[config.mk]
export PLATFORM = ihp-sg13g2
export DESIGN_NAME = parity_ecc_fifo2
export DESIGN_NICKNAME = d
export VERILOG_FILES = /design/src/rtl/parity_ecc_fifo2.sv
export SDC_FILE = /design/constraint.sdc
export NUM_CORES = 1
export LEC_CHECK = 0
export BUFFER_PORTS_ARGS = -buffer_cell sg13g2_buf_2
export CAP_MARGIN = 10
export CORE_AREA = 18 18 81 84
export CTS_CLUSTER_DIAMETER = 60
export DETAILED_ROUTE_END_ITERATION = 10
export DIE_AREA = 0 0 99 102
export PLACE_DENSITY_LB_ADDON = 0.05
export SETUP_SLACK_MARGIN = 0.4
export SYNTH_ARGS = -nofsm -noshare
export SYNTH_HDL_FRONTEND = slang
export SYNTH_SLANG_ARGS = --single-unit
[constraint.sdc]
create_clock -name clk -period 2.4 [get_ports clk]
set_input_delay 0.36 -clock clk [delete_from_list [all_inputs] [get_ports clk]]
set_output_delay 0.36 -clock clk [all_outputs]
set_load 0.005 [all_outputs]
[src/rtl/parity_ecc_fifo2.sv]
// Generic 2-entry valid/ready FIFO. Ready depends on registered occupancy only,
// and the head entry is held stable until it is popped.
module parity_ecc_fifo2 #(
  parameter int WIDTH = 9
) (
  input  logic             clk,
  input  logic             rst_n,
  input  logic             s_valid,
  output logic             s_ready,
  input  logic [WIDTH-1:0] s_data,
  output logic             m_valid,
  input  logic             m_ready,
  output logic [WIDTH-1:0] m_data
);

  logic [WIDTH-1:0] mem_reg [2];
  logic             wr_ptr_reg;
  logic             rd_ptr_reg;
  logic [1:0]       count_reg;
  logic             push;
  logic             pop;

  assign s_ready = (count_reg < 2'd2);
  assign m_valid = (count_reg != 2'd0);
  assign m_data  = mem_reg[rd_ptr_reg];
  assign push    = s_valid && s_ready;
  assign pop     = m_valid && m_ready;

  // Storage is cleared on reset so nothing stale is ever presented on m_data.
  always_ff @(posedge clk or negedge rst_n) begin
    if (!rst_n) begin
      for (int i = 0; i < 2; i++) begin
        mem_reg[i] <= '0;
      end
      wr_ptr_reg <= 1'b0;
      rd_ptr_reg <= 1'b0;
      count_reg  <= 2'd0;
    end else begin
      if (push) begin
        mem_reg[wr_ptr_reg] <= s_data;
        wr_ptr_reg          <= ~wr_ptr_reg;
      end
      if (pop) begin
        rd_ptr_reg <= ~rd_ptr_reg;
      end
      case ({push, pop})
        2'b10:   count_reg <= count_reg + 2'd1;
        2'b01:   count_reg <= count_reg - 2'd1;
        default: count_reg <= count_reg;
      endcase
    end
  end

endmodule

[ihp-sg13g2_excerpts/config.mk]
# From ihp-sg13g2/config.mk (excerpt)
# A value set with ?= is a default, which the design's own settings replace.
export DONT_USE_CELLS += \
sg13g2_lgcp_1 \
sg13g2_sighold \
sg13g2_slgcp_1 \
sg13g2_dfrbp_2
export CORE_MARGIN ?= 17.5
export PLACE_DENSITY ?= 0.65
export MIN_ROUTING_LAYER    ?= Metal2
export MAX_ROUTING_LAYER    ?= Metal5
[ihp-sg13g2_excerpts/tech.lef]
# From ihp-sg13g2/lef/sg13g2_tech.lef (excerpt)
LAYER Metal1
  TYPE ROUTING ;
  DIRECTION HORIZONTAL ;
  PITCH 0.42 ;
  WIDTH 0.16 ;
END Metal1
LAYER Metal2
  TYPE ROUTING ;
  DIRECTION VERTICAL ;
  PITCH 0.48 ;
  WIDTH 0.20 ;
END Metal2
LAYER Metal3
  TYPE ROUTING ;
  DIRECTION HORIZONTAL ;
  PITCH 0.42 ;
  WIDTH 0.20 ;
END Metal3
LAYER Metal4
  TYPE ROUTING ;
  DIRECTION VERTICAL ;
  PITCH 0.48 ;
  WIDTH 0.20 ;
END Metal4
LAYER Metal5
  TYPE ROUTING ;
  DIRECTION HORIZONTAL ;
  PITCH 0.42 ;
  WIDTH 0.20 ;
END Metal5
# From ihp-sg13g2/lef/sg13g2_stdcell.lef (excerpt)
SITE CoreSite
  CLASS CORE ;
  SIZE 0.48 BY 3.78 ;
END CoreSite
[ihp-sg13g2_excerpts/setRC.tcl]
# From ihp-sg13g2/setRC.tcl (excerpt)
# kohm/um and pF/um, for estimates until the routed wires are extracted.
set_layer_rc -layer Metal2 -resistance 2.53519E-03 -capacitance 1.69121E-04
set_layer_rc -layer Metal3 -resistance 1.54329E-03 -capacitance 1.82832E-04
set_layer_rc -layer Metal4 -resistance 6.31424E-04 -capacitance 1.66454E-04
set_layer_rc -layer Metal5 -resistance 6.84051E-04 -capacitance 8.57431E-05
set_wire_rc -signal -resistance 2.07259E-03 -capacitance 1.73072E-04
set_wire_rc -clock -resistance 2.48603E-03 -capacitance 1.44812E-04
[ihp-sg13g2_excerpts/cells.lib]
/* Excerpt of the cell library that the flow read, with its values unchanged. It holds, for a
   selection of cell families, the type with the most instances after synthesis (run 1). Some cells
   of the worst setup path after synthesis (run 1) are included. Delay tables are given for some
   arcs of that path, cut to the rows and columns near its slews and loads. Of an arc's conditions,
   only those that set its delay on the path are kept. The other tables are samples, cut to their
   first index points. Other cells, attributes and tables are omitted. */
/* ihp-sg13g2/lib/sg13g2_stdcell_typ_1p20V_25C.lib */
library (sg13g2_stdcell_typ_1p20V_25C) {
  delay_model : table_lookup;
  capacitive_load_unit (1,pf);
  leakage_power_unit : "1pW";
  time_unit : "1ns";
  voltage_unit : "1V";
  input_threshold_pct_fall : 50;
  input_threshold_pct_rise : 50;
  nom_temperature : 25;
  nom_voltage : 1.2;
  output_threshold_pct_fall : 50;
  output_threshold_pct_rise : 50;
  slew_lower_threshold_pct_fall : 20;
  slew_lower_threshold_pct_rise : 20;
  slew_upper_threshold_pct_fall : 80;
  slew_upper_threshold_pct_rise : 80;
  operating_conditions (sg13g2_stdcell_typ_1p20V_25C) {
    process : 1;
    temperature : 25;
    voltage : 1.2;
  }
  power_lut_template (POWER_7x7ds1) {
    variable_1 : input_transition_time;
    variable_2 : total_output_net_capacitance;
  }
  lu_table_template (TIMING_DELAY_7x7ds1) {
    variable_1 : input_net_transition;
    variable_2 : total_output_net_capacitance;
  }
  power_lut_template (passive_POWER_7x1ds1) {
    variable_1 : input_transition_time;
  }
  cell (sg13g2_buf_4) {
    area : 14.5152;
    pin (X) {
      direction : "output";
      function : "A";
      timing () {
        related_pin : "A";
        timing_sense : positive_unate;
        timing_type : combinational;
        cell_rise (TIMING_DELAY_7x7ds1) {
          index_1 ("0.0186, 0.0966, 0.174");
          index_2 ("0.001, 0.0936");
          values ( \
            "0.0708627, 0.146472", \
            "0.112562, 0.189354", \
            "0.142069, 0.221334" \
          );
        }
      }
    }
    pin (A) {
      direction : "input";
      capacitance : 0.00370215;
    }
  }
  cell (sg13g2_dfrbpq_1) {
    area : 48.9888;
    cell_leakage_power : 510.516;
    pin (Q) {
      direction : "output";
      function : "IQ";
    }
    pin (CLK) {
      direction : "input";
      capacitance : 0.00276968;
      internal_power () {
        rise_power (passive_POWER_7x1ds1) {
          index_1 ("0.0186, 0.0966");
          values ( \
            "0.0110468, 0.0106605" \
          );
        }
      }
    }
    pin (D) {
      direction : "input";
      capacitance : 0.00141962;
    }
    pin (RESET_B) {
      direction : "input";
      capacitance : 0.00508666;
    }
    ff (IQ,IQN) {
      clear : "RESET_B'";
      clocked_on : "CLK";
      next_state : "D";
    }
  }
  cell (sg13g2_mux2_1) {
    area : 18.144;
    cell_leakage_power : 246.339;
    pin (X) {
      direction : "output";
      function : "(!S*A0)+(S*A1)";
      timing () {
        related_pin : "S";
        timing_sense : negative_unate;
        timing_type : combinational;
        when : "(A0 * !A1)";
        cell_fall (TIMING_DELAY_7x7ds1) {
          index_1 ("0.0186, 0.0966");
          index_2 ("0.001, 0.0234");
          values ( \
            "0.138607, 0.204684", \
            "0.171992, 0.237997" \
          );
        }
      }
      internal_power () {
        related_pin : "S";
        rise_power (POWER_7x7ds1) {
          index_1 ("0.0186, 0.0966, 0.174");
          index_2 ("0.001, 0.0234");
          values ( \
            "0.00907677, 0.00945737", \
            "0.00898543, 0.00934673", \
            "0.00895423, 0.00924473" \
          );
        }
      }
    }
    pin (A0) {
      direction : "input";
      capacitance : 0.00278055;
    }
    pin (A1) {
      direction : "input";
      capacitance : 0.00288461;
    }
    pin (S) {
      direction : "input";
      capacitance : 0.00505031;
    }
  }
  cell (sg13g2_nand2_1) {
    area : 7.2576;
    cell_leakage_power : 81.2456;
    pin (Y) {
      direction : "output";
      function : "!(A*B)";
      timing () {
        related_pin : "B";
        timing_sense : negative_unate;
        timing_type : combinational;
        cell_rise (TIMING_DELAY_7x7ds1) {
          index_1 ("0.0186, 0.0966, 0.174");
          index_2 ("0.001, 0.0234");
          values ( \
            "0.0264791, 0.090237", \
            "0.0522366, 0.133473", \
            "0.0659379, 0.1681" \
          );
        }
      }
    }
    pin (A) {
      direction : "input";
      capacitance : 0.00288593;
    }
    pin (B) {
      direction : "input";
      capacitance : 0.00297812;
    }
  }
  cell (sg13g2_nor2b_2) {
    area : 12.7008;
    pin (Y) {
      direction : "output";
      function : "!(A+!B_N)";
      timing () {
        related_pin : "B_N";
        timing_sense : positive_unate;
        timing_type : combinational;
        cell_fall (TIMING_DELAY_7x7ds1) {
          index_1 ("0.0186, 0.0966, 0.174");
          index_2 ("0.001, 0.0468");
          values ( \
            "0.0700496, 0.129777", \
            "0.10684, 0.167617", \
            "0.131482, 0.193655" \
          );
        }
      }
    }
    pin (A) {
      direction : "input";
      capacitance : 0.00567165;
    }
    pin (B_N) {
      direction : "input";
      capacitance : 0.00268047;
    }
  }
  cell (sg13g2_o21ai_1) {
    area : 9.072;
    cell_leakage_power : 126.64;
    pin (Y) {
      direction : "output";
      function : "!((A1+A2)*B1)";
    }
    pin (A1) {
      direction : "input";
      capacitance : 0.00337155;
    }
    pin (A2) {
      direction : "input";
      capacitance : 0.0033406;
    }
    pin (B1) {
      direction : "input";
      capacitance : 0.00320963;
    }
  }
  cell (sg13g2_xnor2_1) {
    area : 14.5152;
    cell_leakage_power : 194.767;
    pin (Y) {
      direction : "output";
      function : "!(A^B)";
    }
    pin (A) {
      direction : "input";
      capacitance : 0.00562179;
    }
    pin (B) {
      direction : "input";
      capacitance : 0.00508831;
    }
  }
}
Use of the excerpt's cells after synthesis (run 1)
{ "synth_cell_usage": {"columns": ["cell_type", "count", "area_um2"], "rows": [
  ["mux2_1", 27, 489.9],
  ["dfrbpq_1", 22, 1077.8],
  ["nand2_1", 4, 29.0],
  ["xnor2_1", 2, 29.0],
  ["o21ai_1", 2, 18.1],
  ["buf_4", 1, 14.5],
  ["nor2b_2", 1, 12.7],
  ["other types (10)", 10, 117.9],
  ["total", 69, 1789.0]
]} }

Worst setup path after synthesis (run 1), arc by arc
OpenSTA, ideal clock, no wires.
{ "synth_launch": {"kind": "in2reg", "input_arrival_ns": 0.3600} }
{ "synth_path_arcs": {"columns": ["cell_type", "pins", "edges", "input_slew_ns", "load_pF", "arc_delay_ns"], "rows": [
  ["nor2b_2", "B_N->Y", "fall->fall", 0.0000, 0.0057, 0.0674],
  ["nand2_1", "B->Y", "fall->rise", 0.0298, 0.0039, 0.0386],
  ["buf_4", "A->X", "rise->rise", 0.0328, 0.0459, 0.1152],
  ["mux2_1", "S->X", "rise->fall", 0.0621, 0.0014, 0.1585]
]} }
{ "synth_capture": {"arrival_ns": 0.7397, "required_ns": 2.2783, "path_slack_ns": 1.5386} }

==> results.cfg, run 1 <==
[run_status]
status = finished, final reports clean

[clock_tree]
insertion_delay_ps = 190
numCtsBuffers = 5
clk_pin_slew_ps = 70
cts_setup_buffers = 0
postCtsHoldBufs = 0
root_buffer = buf_2
clk_path_buf_depth = 2
cts_tree = done
htree_num_levels = 2
cts-resized-gates = 0
cts_sinks = 22

[sta]
fin_setup_tns_ps = 0
timing.fmax_mhz = 756
skew_ps = 8.60
drv_slew = 0
drv_fanout = 0
rsz0062_at_grt = false
finalCritPeriodShare = 0.551
layout_min_cycle_time_ps = 1320
hold_viol_final = 0
finalSetupViolations = 0
relSlewSlack = 0.898
whs_ps = 309
worst_pin_slew_ps = 256

[global_route]
grt_use_metal2 = 0.0992
grt_use_metal4 = 0
grt_max_degree = 9
grtUsagemetal3 = 0.0684
grt_first_pass_wirelength_um = 4280
grt_overflow_total = 0
first_global_vias = 668
grt-busiest-layer = Metal2
grtUsageTotal = 0.0412
antenna_found_initial = 0

[power]
leakage_nw = 134
peakVddDrop_mv = 3.40
power_density_nw_per_um2 = 659
totalPowerFinal_w = 0.00135

[route]
vias = 584
metal2Wirelength_um = 1470
drt_wl_total_um = 2680
dr_wl_metal4_um = 11
dr.pass1.iters = 3
drtIter0Drc = 20
wl_per_cell_um = 26.5
wl_metal3_um = 1200
postRouteAntennaNets = 0
via_per_inst = 5.78
drc = 0

[place]
portBuffers = 23
dpl_cell_area_um2 = 1990
gp_congestion = 0.475
dp_hpwl_um = 2050

[final_layout]
largest_register_ffs = 18
drive_gt1_frac = 0.317
fin_util = 0.510
fin_nets = 114
diodes = 0
fin_area_um2 = 2040
area_delta_synth_final_pct = 14.2
regArea_um2 = 1080
multiInputGateArea_um2 = 659
n_fill_cell = 232

[worst_hold_path]
hold_class = flip-flop to flip-flop
min_from = rd_ptr_reg
hold_end = rd_ptr_reg
hold_depth = 1

[synth]
synth_nets = 82
yosysWarnings = 1
syn_area_per_cell_um2 = 25.9
syn_area_um2 = 1790
ys_ff_latch = 22
synth_cells = 69
yosysSeqAreaShare = 0.602
ys_types = 17

[setup_path]
crit_type = flip-flop to output port
r2r-start = count_reg[1]
start_kind = flip-flop
cp_data_arrival_time_ps = 960
critPathMaxStageDelay_ps = 250
crit_chain = buf_1, mux2_1, buf_2
ff2ff_path_depth = 4
path_buf_inv = 2
critPathSlowestCell = buf_1
r2r_end = mem_reg[13]
cp_max_fo = 8
crit_required_ps = 2040
cp-end-kind = output port
crit_family = buffers and inverters
r2r_setup_slack_ps = 1340

[floorplanning]
die_area_um2 = 10100
die_h_um = 102
taps = 0
core_um2 = 4010
start_util = 0.446
pin_count = 24
rows = 17
die_x_um = 99

[run]
max_cap_viol_count = 0
-- metrics by stage --
stage / setup slack [ps] / instances
after floorplan: 1540 / 69
after global placement: 1180 / 94
after detailed placement: 1210 / 94
after CTS: 1030 / 101
after global routing: 951 / 101
final: 1080 / 101
-- cell usage after synthesis --
cell | count | area, um2
mux2_1 | 27 | 490
dfrbpq_1 | 22 | 1080
nand2_1 | 4 | 29.0
o21ai_1 | 2 | 18.1
xnor2_1 | 2 | 29.0
a21o_1 | 1 | 12.7
buf_2 | 1 | 9.07
buf_4 | 1 | 14.5
buf_8 | 1 | 23.6
inv_1 | 1 | 5.44
nand2b_2 | 1 | 14.5
nand3_1 | 1 | 9.07
nand3b_1 | 1 | 12.7
nor2_2 | 1 | 10.9
nor2b_1 | 1 | 9.07
nor2b_2 | 1 | 12.7
or2_2 | 1 | 10.9
-- logic make-up after synthesis --
logic type             synth area share
multiplexers                      0.274
flip-flops                        0.602
AND/OR/NAND/NOR                  0.0609
XOR/XNOR                         0.0162
AO/OA/AOI/OAI                    0.0172
buffers and inverters            0.0294
-- routing by layer --
metal	part of all wire	vias up
Metal1	-	319
Metal3	0.45	2
Metal4	0.0041	0
Metal2	0.55	263
Metal5	0	-
-- worst max-delay path by stage --
stage | endpoint | depth (start not counted) | start | slack (ps)
2_1_floorplan | mem_reg[0] | 4 | s_valid | 1540
3_3_place_gp | mem_reg[8] | 5 | s_valid | 1180
3_5_place_dp | mem_reg[8] | 5 | s_valid | 1210
4_1_cts | m_data[2] | 3 | rd_ptr_reg | 1030
5_1_grt | m_data[2] | 3 | rd_ptr_reg | 950
6_report | m_data[2] | 3 | rd_ptr_reg | 1080
-- worst reg2reg max path, delay by kind of cell (launching register included) --
kind / cells / stage delay, ps
muxes: 1 / 200
and+or+nand+nor: 2 / 310
buffers and inverters: 1 / 200
DFF: 1 / 230
-- placed cells by master, fill, tap and decap left out --
cell and count:
nor2b_1 1, a21o_1 1, inv_1 3, o21ai_1 2, or2_2 1, nand2b_2 1, nand3b_1 1, dfrbpq_1 22
mux2_1 27, buf_2 28, nor2_2 1, nand3_1 1, xnor2_1 2, nand2_1 4, buf_1 5, nor2b_2 1
-- cell type report --
type                       count  area share
multi-input combinational     43       0.322
sequential                    22       0.528
clock buffer                   5      0.0222
timing repair buffer          28       0.120
clock inverter                 2     0.00533
inverter                       1     0.00266
-- power breakdown --
part	switching, W	total [W]	internal (W)
Combinational	0.000136	0.000413	0.000277
Sequential	0.0000695	0.000817	0.000747
Clock	0.0000733	0.000118	0.0000441
Note: power is estimated with default switching activity, not from simulation.
==> run 2: changes to the inputs <==
ABC_AREA = 1   (was not set)
clock period = 1.1 ns   (was 2.4 ns; I/O delays follow)
==> run 2 against run 1 <==
Against the previous run:
- utilization grew 8.2 points
- synthesized area grew 2.9%
- die area is the same
- global-route usage grew 0.57 points
- sequential power grew 110%
- non-clock buffer count grew 20
- clock-buffer cell count grew 1
- clock power grew 130%
- first-iteration DRC count grew 70%
- power grew 140%
- combinational power grew to 2.8 times the previous value
- setup slack lost 890 ps
- largest cell class unchanged
- largest power group unchanged
- highest routed layer unchanged
==> results.cfg, run 2 <==
[power]
pwr-share-seq = 0.548
p_sw_frac = 0.242
p_clk_frac = 0.087
peakVddDrop_mv = 14.5
comb_power_share = 0.365
cell_internal_pwr_w = 0.00241
totalPowerFinal_w = 0.00319
p_sw_w = 0.000772
power_density_nw_per_um2 = 1340
leakage_nw = 115

[setup_path]
cp_data_arrival_time_ps = 750
crit_type = flip-flop to output port
crit_required_ps = 940
start_kind = flip-flop
cp_max_fo = 5
cp-end-kind = output port

[synth]
synth_comb_area_leader = simple AND/OR/NAND/NOR gates
yosysTopAreaCell = dfrbpq_1
synth_nets = 113
synth_xor_area_frac = 0.0158
ys_top_cells_by_area = dfrbpq_1 59%, mux2_1 8.9%, o21ai_1 8.9%, nand2_1 8.7%, inv_1 3.3%
ys.flop_type = dfrbpq_1
ys_ff_latch = 22
syn_area_um2 = 1840
synth_compound_area_frac = 0.0985
synth_top_area_frac = 0.585
ys_types = 16
synthMuxAreaShare = 0.0887
synth_cells = 100
synthTopCellsByCount = 22 x dfrbpq_1, 22 x nand2_1, 18 x o21ai_1, 11 x inv_1, 9 x mux2_1
synthSimpleGateAreaFrac = 0.129
syn_area_per_cell_um2 = 18.4
yosysSeqAreaShare = 0.585
yosysWarnings = 1

[global_route]
grt_first_pass_wirelength_um = 5030
grt_use_metal4 = 0
grtUsageTotal = 0.0469
grtUsagemetal3 = 0.0751
first_global_vias = 881
grt_use_metal2 = 0.117
grt-busiest-layer = Metal2
grt_overflow_total = 0
antenna_found_initial = 0
grt_max_degree = 9

[final_layout]
final_common_cell = buf_2
fin_nets = 164
diodes = 0
drive_gt1_frac = 0.349
largest_register_ffs = 18
area_delta_synth_final_pct = 28.9
fin_area_um2 = 2370
n_fill_cell = 229
final_cell_mix = 31 x buf_2, 19 x dfrbpq_1, 18 x o21ai_1

[sta]
hold_viol_final = 0
finalSetupViolations = 0
rsz0062_at_grt = true
skew_ps = 5.45
drv_fanout = 0
finalCritPeriodShare = 0.833
drv_slew = 0
fin_setup_tns_ps = 0
timing.fmax_mhz = 1090
layout_min_cycle_time_ps = 916
worst_pin_slew_ps = 197
relSlewSlack = 0.921

[clock_tree]
htree_num_levels = 2
cts_sinks = 22
clk_path_buf_depth = 2
clk_pin_slew_ps = 70
insertion_delay_ps = 190
numCtsBuffers = 5
root_buffer = buf_2
cts_tree = done

[place]
dp_hpwl_um = 2230
portBuffers = 23
gp_congestion = 0.471
dpl_cell_area_um2 = 2050

[route]
via_per_inst = 5.20
dr.pass1.iters = 4
wl_metal3_um = 1390
postRouteAntennaNets = 0
drtIter0Drc = 34
dr_wl_metal4_um = 15
drt_wl_total_um = 3100
vias = 791
wl_per_cell_um = 20.4
metal2Wirelength_um = 1700
drc = 0

[worst_hold_path]
hold_class = primary input to flip-flop

[floorplanning]
core_um2 = 4010
start_util = 0.459
die_x_um = 99
die_area_um2 = 10100
die_h_um = 102
taps = 0
pin_count = 24
rows = 17

[run_status]
status = finished, final reports clean

[run]
max_cap_viol_count = 0
[run 2: changes by cell type after synthesis, sizes merged]
cell    before  now
nand2        4   24
mux2        27    9
o21ai        2   18
inv          1   13
a21oi        0    2
a21o         1    0
buf          3    4
nand3b       1    0
nor2         1    2
or2          1    0
[run 2: stage by stage]
stage          utilization  std cells  setup slack (ps)  hold WS, ps
2_1_floorplan            -        100               365          262
3_3_place_gp         0.511        128               240          279
3_5_place_dp         0.511        128               233          283
4_1_cts              0.586        151               170          139
5_1_grt              0.592        152               113          124
6_report             0.592        152               184          144
[run 2: cells by family after synthesis]
| kind of cell | count (synthesis) |
|---|---|
| simple gates | 30 |
| flops | 22 |
| compound gates | 20 |
| buf+inv | 17 |
| mux | 9 |
| xor+xnor | 2 |
[run 2: cell type report]
cell class	instances	area, um2	area share
multi-input cells	61	633	0.267
clock inverters	2	10.9	0.00459
flip-flops and latches	22	1080	0.456
inverters	13	83.5	0.0352
clock buffers	6	52.6	0.0222
repair buffers	48	510	0.215
[run 2: path summary, 6_finish.rpt]
path,startpoint,endpoint,slack [ps],depth (start not counted)
setup reg to reg,count_reg[1],mem_reg[12],320,6
setup / recovery,rd_ptr_reg,m_data[5],180,3
max in group asynchronous,rst_n,mem_reg[4],630,2
hold / removal,s_data[0],mem_reg[9],140,3
hold reg to reg,mem_reg[9],mem_reg[9],300,2
min in group asynchronous,rst_n,mem_reg[7],200,1
[run 2: worst max-delay path, cell delays in order (launching register included)]
cell      delay [ps]
dfrbpq_2         230
buf_8             90
mux2_1           150
buf_2             80
[run 2: repair_timing]
action	CTS	global route
setup buffers	15	1
setup endpoints to repair	29	31
gates resized for setup	23	6
hold buffers	0	0
pin swaps	2	1
[run 2: power groups by stage]
stage                     Sequential [W]  Clock [W]  Combinational (W)
after global routing             0.00177   0.000319            0.00129
after global placement           0.00177          0           0.000837
final                            0.00175   0.000277            0.00116
after floorplan                  0.00171          0           0.000645
after detailed placement         0.00178          0           0.000844
after CTS                        0.00175   0.000284            0.00114
[run 2: metal layers]
metal,vias to the layer above,share of wire
Metal3,6,0.45
Metal4,0,0.0048
Metal2,344,0.55
Metal5,-,0
Metal1,441,-
==> run 3: changes to the inputs <==
ABC_AREA = 0   (was 1)
clock period = 0.8 ns   (was 1.1 ns; I/O delays follow)
==> run 3 against run 2 <==
Against the previous run:
- cell count shrank 24%
- critical endpoint is now m_data[0]
- sequential share of layout area shrank 0.25 points
- via count shrank 18%
- first-iteration DRC count shrank 32%
- power grew 49%
- the run now ends with setup timing unresolved
- non-clock buffer count shrank 6
- combinational power grew 63%
- highest routed layer is now Metal3
- clock skew grew 2.7 ps
- sequential power grew 41%
- cell area grew 0.38%
- utilization grew 0.23 points
==> results.cfg, run 3 (synthesis results as in run 1) <==
[setup_path]
ff2ff_path_depth = 4
crit_family = flip-flops
cp_data_arrival_time_ps = 750
cp_max_fo = 7
cp-end-kind = output port
r2r_end = mem_reg[17]
crit_required_ps = 680
critPathMaxStageDelay_ps = 220
path_buf_inv = 2
start_kind = flip-flop
r2r_setup_slack_ps = -30
r2r-start = count_reg[1]
critPathSlowestCell = dfrbpq_2
crit_chain = buf_8, mux2_1, buf_2
crit_type = flip-flop to output port

[worst_hold_path]
hold_end = mem_reg[14]
hold_class = primary input to flip-flop
min_from = s_data[5]
hold_depth = 2

[sta]
rsz0062_at_grt = true
layout_min_cycle_time_ps = 873
finalSetupViolations = 19
setup_ws_ps = -73.2
relSlewSlack = 0.951
timing.fmax_mhz = 1150
skew_ps = 8.14
finalCritPeriodShare = 1.09
worst_pin_slew_ps = 124
hold_viol_final = 0
drv_slew = 0
drv_fanout = 0

[floorplanning]
rows = 17
die_h_um = 102
taps = 0
pin_count = 24
start_util = 0.446
die_area_um2 = 10100
core_um2 = 4010
die_x_um = 99

[final_layout]
area_delta_synth_final_pct = 33.2
fin_util = 0.594
diodes = 0
drive_gt1_frac = 0.431
final_cell_mix = 29 x buf_2, 27 x mux2_1, 20 x dfrbpq_1
n_fill_cell = 209
fin_nets = 128
final_common_cell = buf_2
largest_register_ffs = 18

[route]
dr_wl_metal4_um = 0
wl_per_cell_um = 26.8
drtIter0Drc = 23
via_per_inst = 5.62
vias = 652
drt_wl_total_um = 3100
wl_metal3_um = 1310
dr.pass1.iters = 2
metal2Wirelength_um = 1790
postRouteAntennaNets = 0
drc = 0

[clock_tree]
numCtsBuffers = 5
postCtsHoldBufs = 0
htree_num_levels = 2
root_buffer = buf_2
clk_pin_slew_ps = 70
clk_path_buf_depth = 2
cts_sinks = 22
insertion_delay_ps = 200
cts_tree = done

[place]
dp_hpwl_um = 2110
portBuffers = 23
gp_congestion = 0.476
dp_slack_ps = 36.2

[power]
totalPowerFinal_w = 0.00474
peakVddDrop_mv = 10.2
leakage_nw = 122
power_density_nw_per_um2 = 1990

[global_route]
first_global_vias = 748
grt_first_pass_wirelength_um = 4770
grtUsageTotal = 0.0468
antenna_found_initial = 0
grt_max_degree = 9
grt_overflow_total = 0

[run_status]
violations = setup timing
status = complete, but fails checks

[run]
max_cap_viol_count = 0
-- run 3: cell types whose count changed in the layout (fill, tap and decap cells not counted), sizes merged, moves of 2 or more --
cell	previous run	this run
a21oi	2	0
buf	54	48
inv	15	3
mux2	9	27
nand2	24	4
o21ai	18	2
-- run 3: through the flow --
step	instance area [um2]	hold WS [ps]	instances	setup TNS (ps)
after floorplan	1820	194	69	0
after detailed placement	2060	310	99	0
after global placement	2060	309	99	0
final	2380	105	116	-814
after global routing	2380	80.3	116	-1560
after CTS	2320	95.8	112	-802
-- run 3: worst reg2reg max path, delay by kind of cell, from the launching register on --
kind / cells / stage delay, ps
and+or+nand+nor: 2 / 220
buffers and inverters: 1 / 110
muxes: 1 / 160
DFF: 1 / 220
-- run 3: routing by layer --
metal   vias to the layer above  share of wire  track usage
Metal3                        0           0.42       0.0784
Metal5                        -              0            0
Metal4                        0              0            0
Metal2                      302           0.58        0.112
Metal1                      350              -            -
-- run 3: how the worst max path moves through the flow --
stage / startpoint / end / cells past startpoint
after floorplan: count_reg[1] / mem_reg[10] / 4
final: rd_ptr_reg / m_data[0] / 3
after global routing: rd_ptr_reg / m_data[7] / 3
after CTS: rd_ptr_reg / m_data[1] / 3
after detailed placement: count_reg[1] / mem_reg[9] / 4
after global placement: s_valid / mem_reg[2] / 5
-- run 3: layout make-up --
class,count,area [um2],share of cell area
multi-input cells,43,670,0.281
clock buffers,6,52.6,0.0221
clock inverters,2,10.9,0.00457
inverters,1,18.1,0.00762
flip-flops and latches,22,1080,0.454
repair buffers,42,550,0.231
-- run 3: where the power goes --
group	total (W)	internal, W	switching, W
Sequential	0.00246	0.00225	0.000209
Combinational	0.00189	0.00133	0.000562
Clock	0.000389	0.000147	0.000243
Total	0.00474	0.00372	0.00101
-- run 3: what timing repair did --
action,CTS,global route
setup buffers,5,4
gates resized for setup,21,2
pin swaps,0,2
endpoints found under the setup margin,33,33
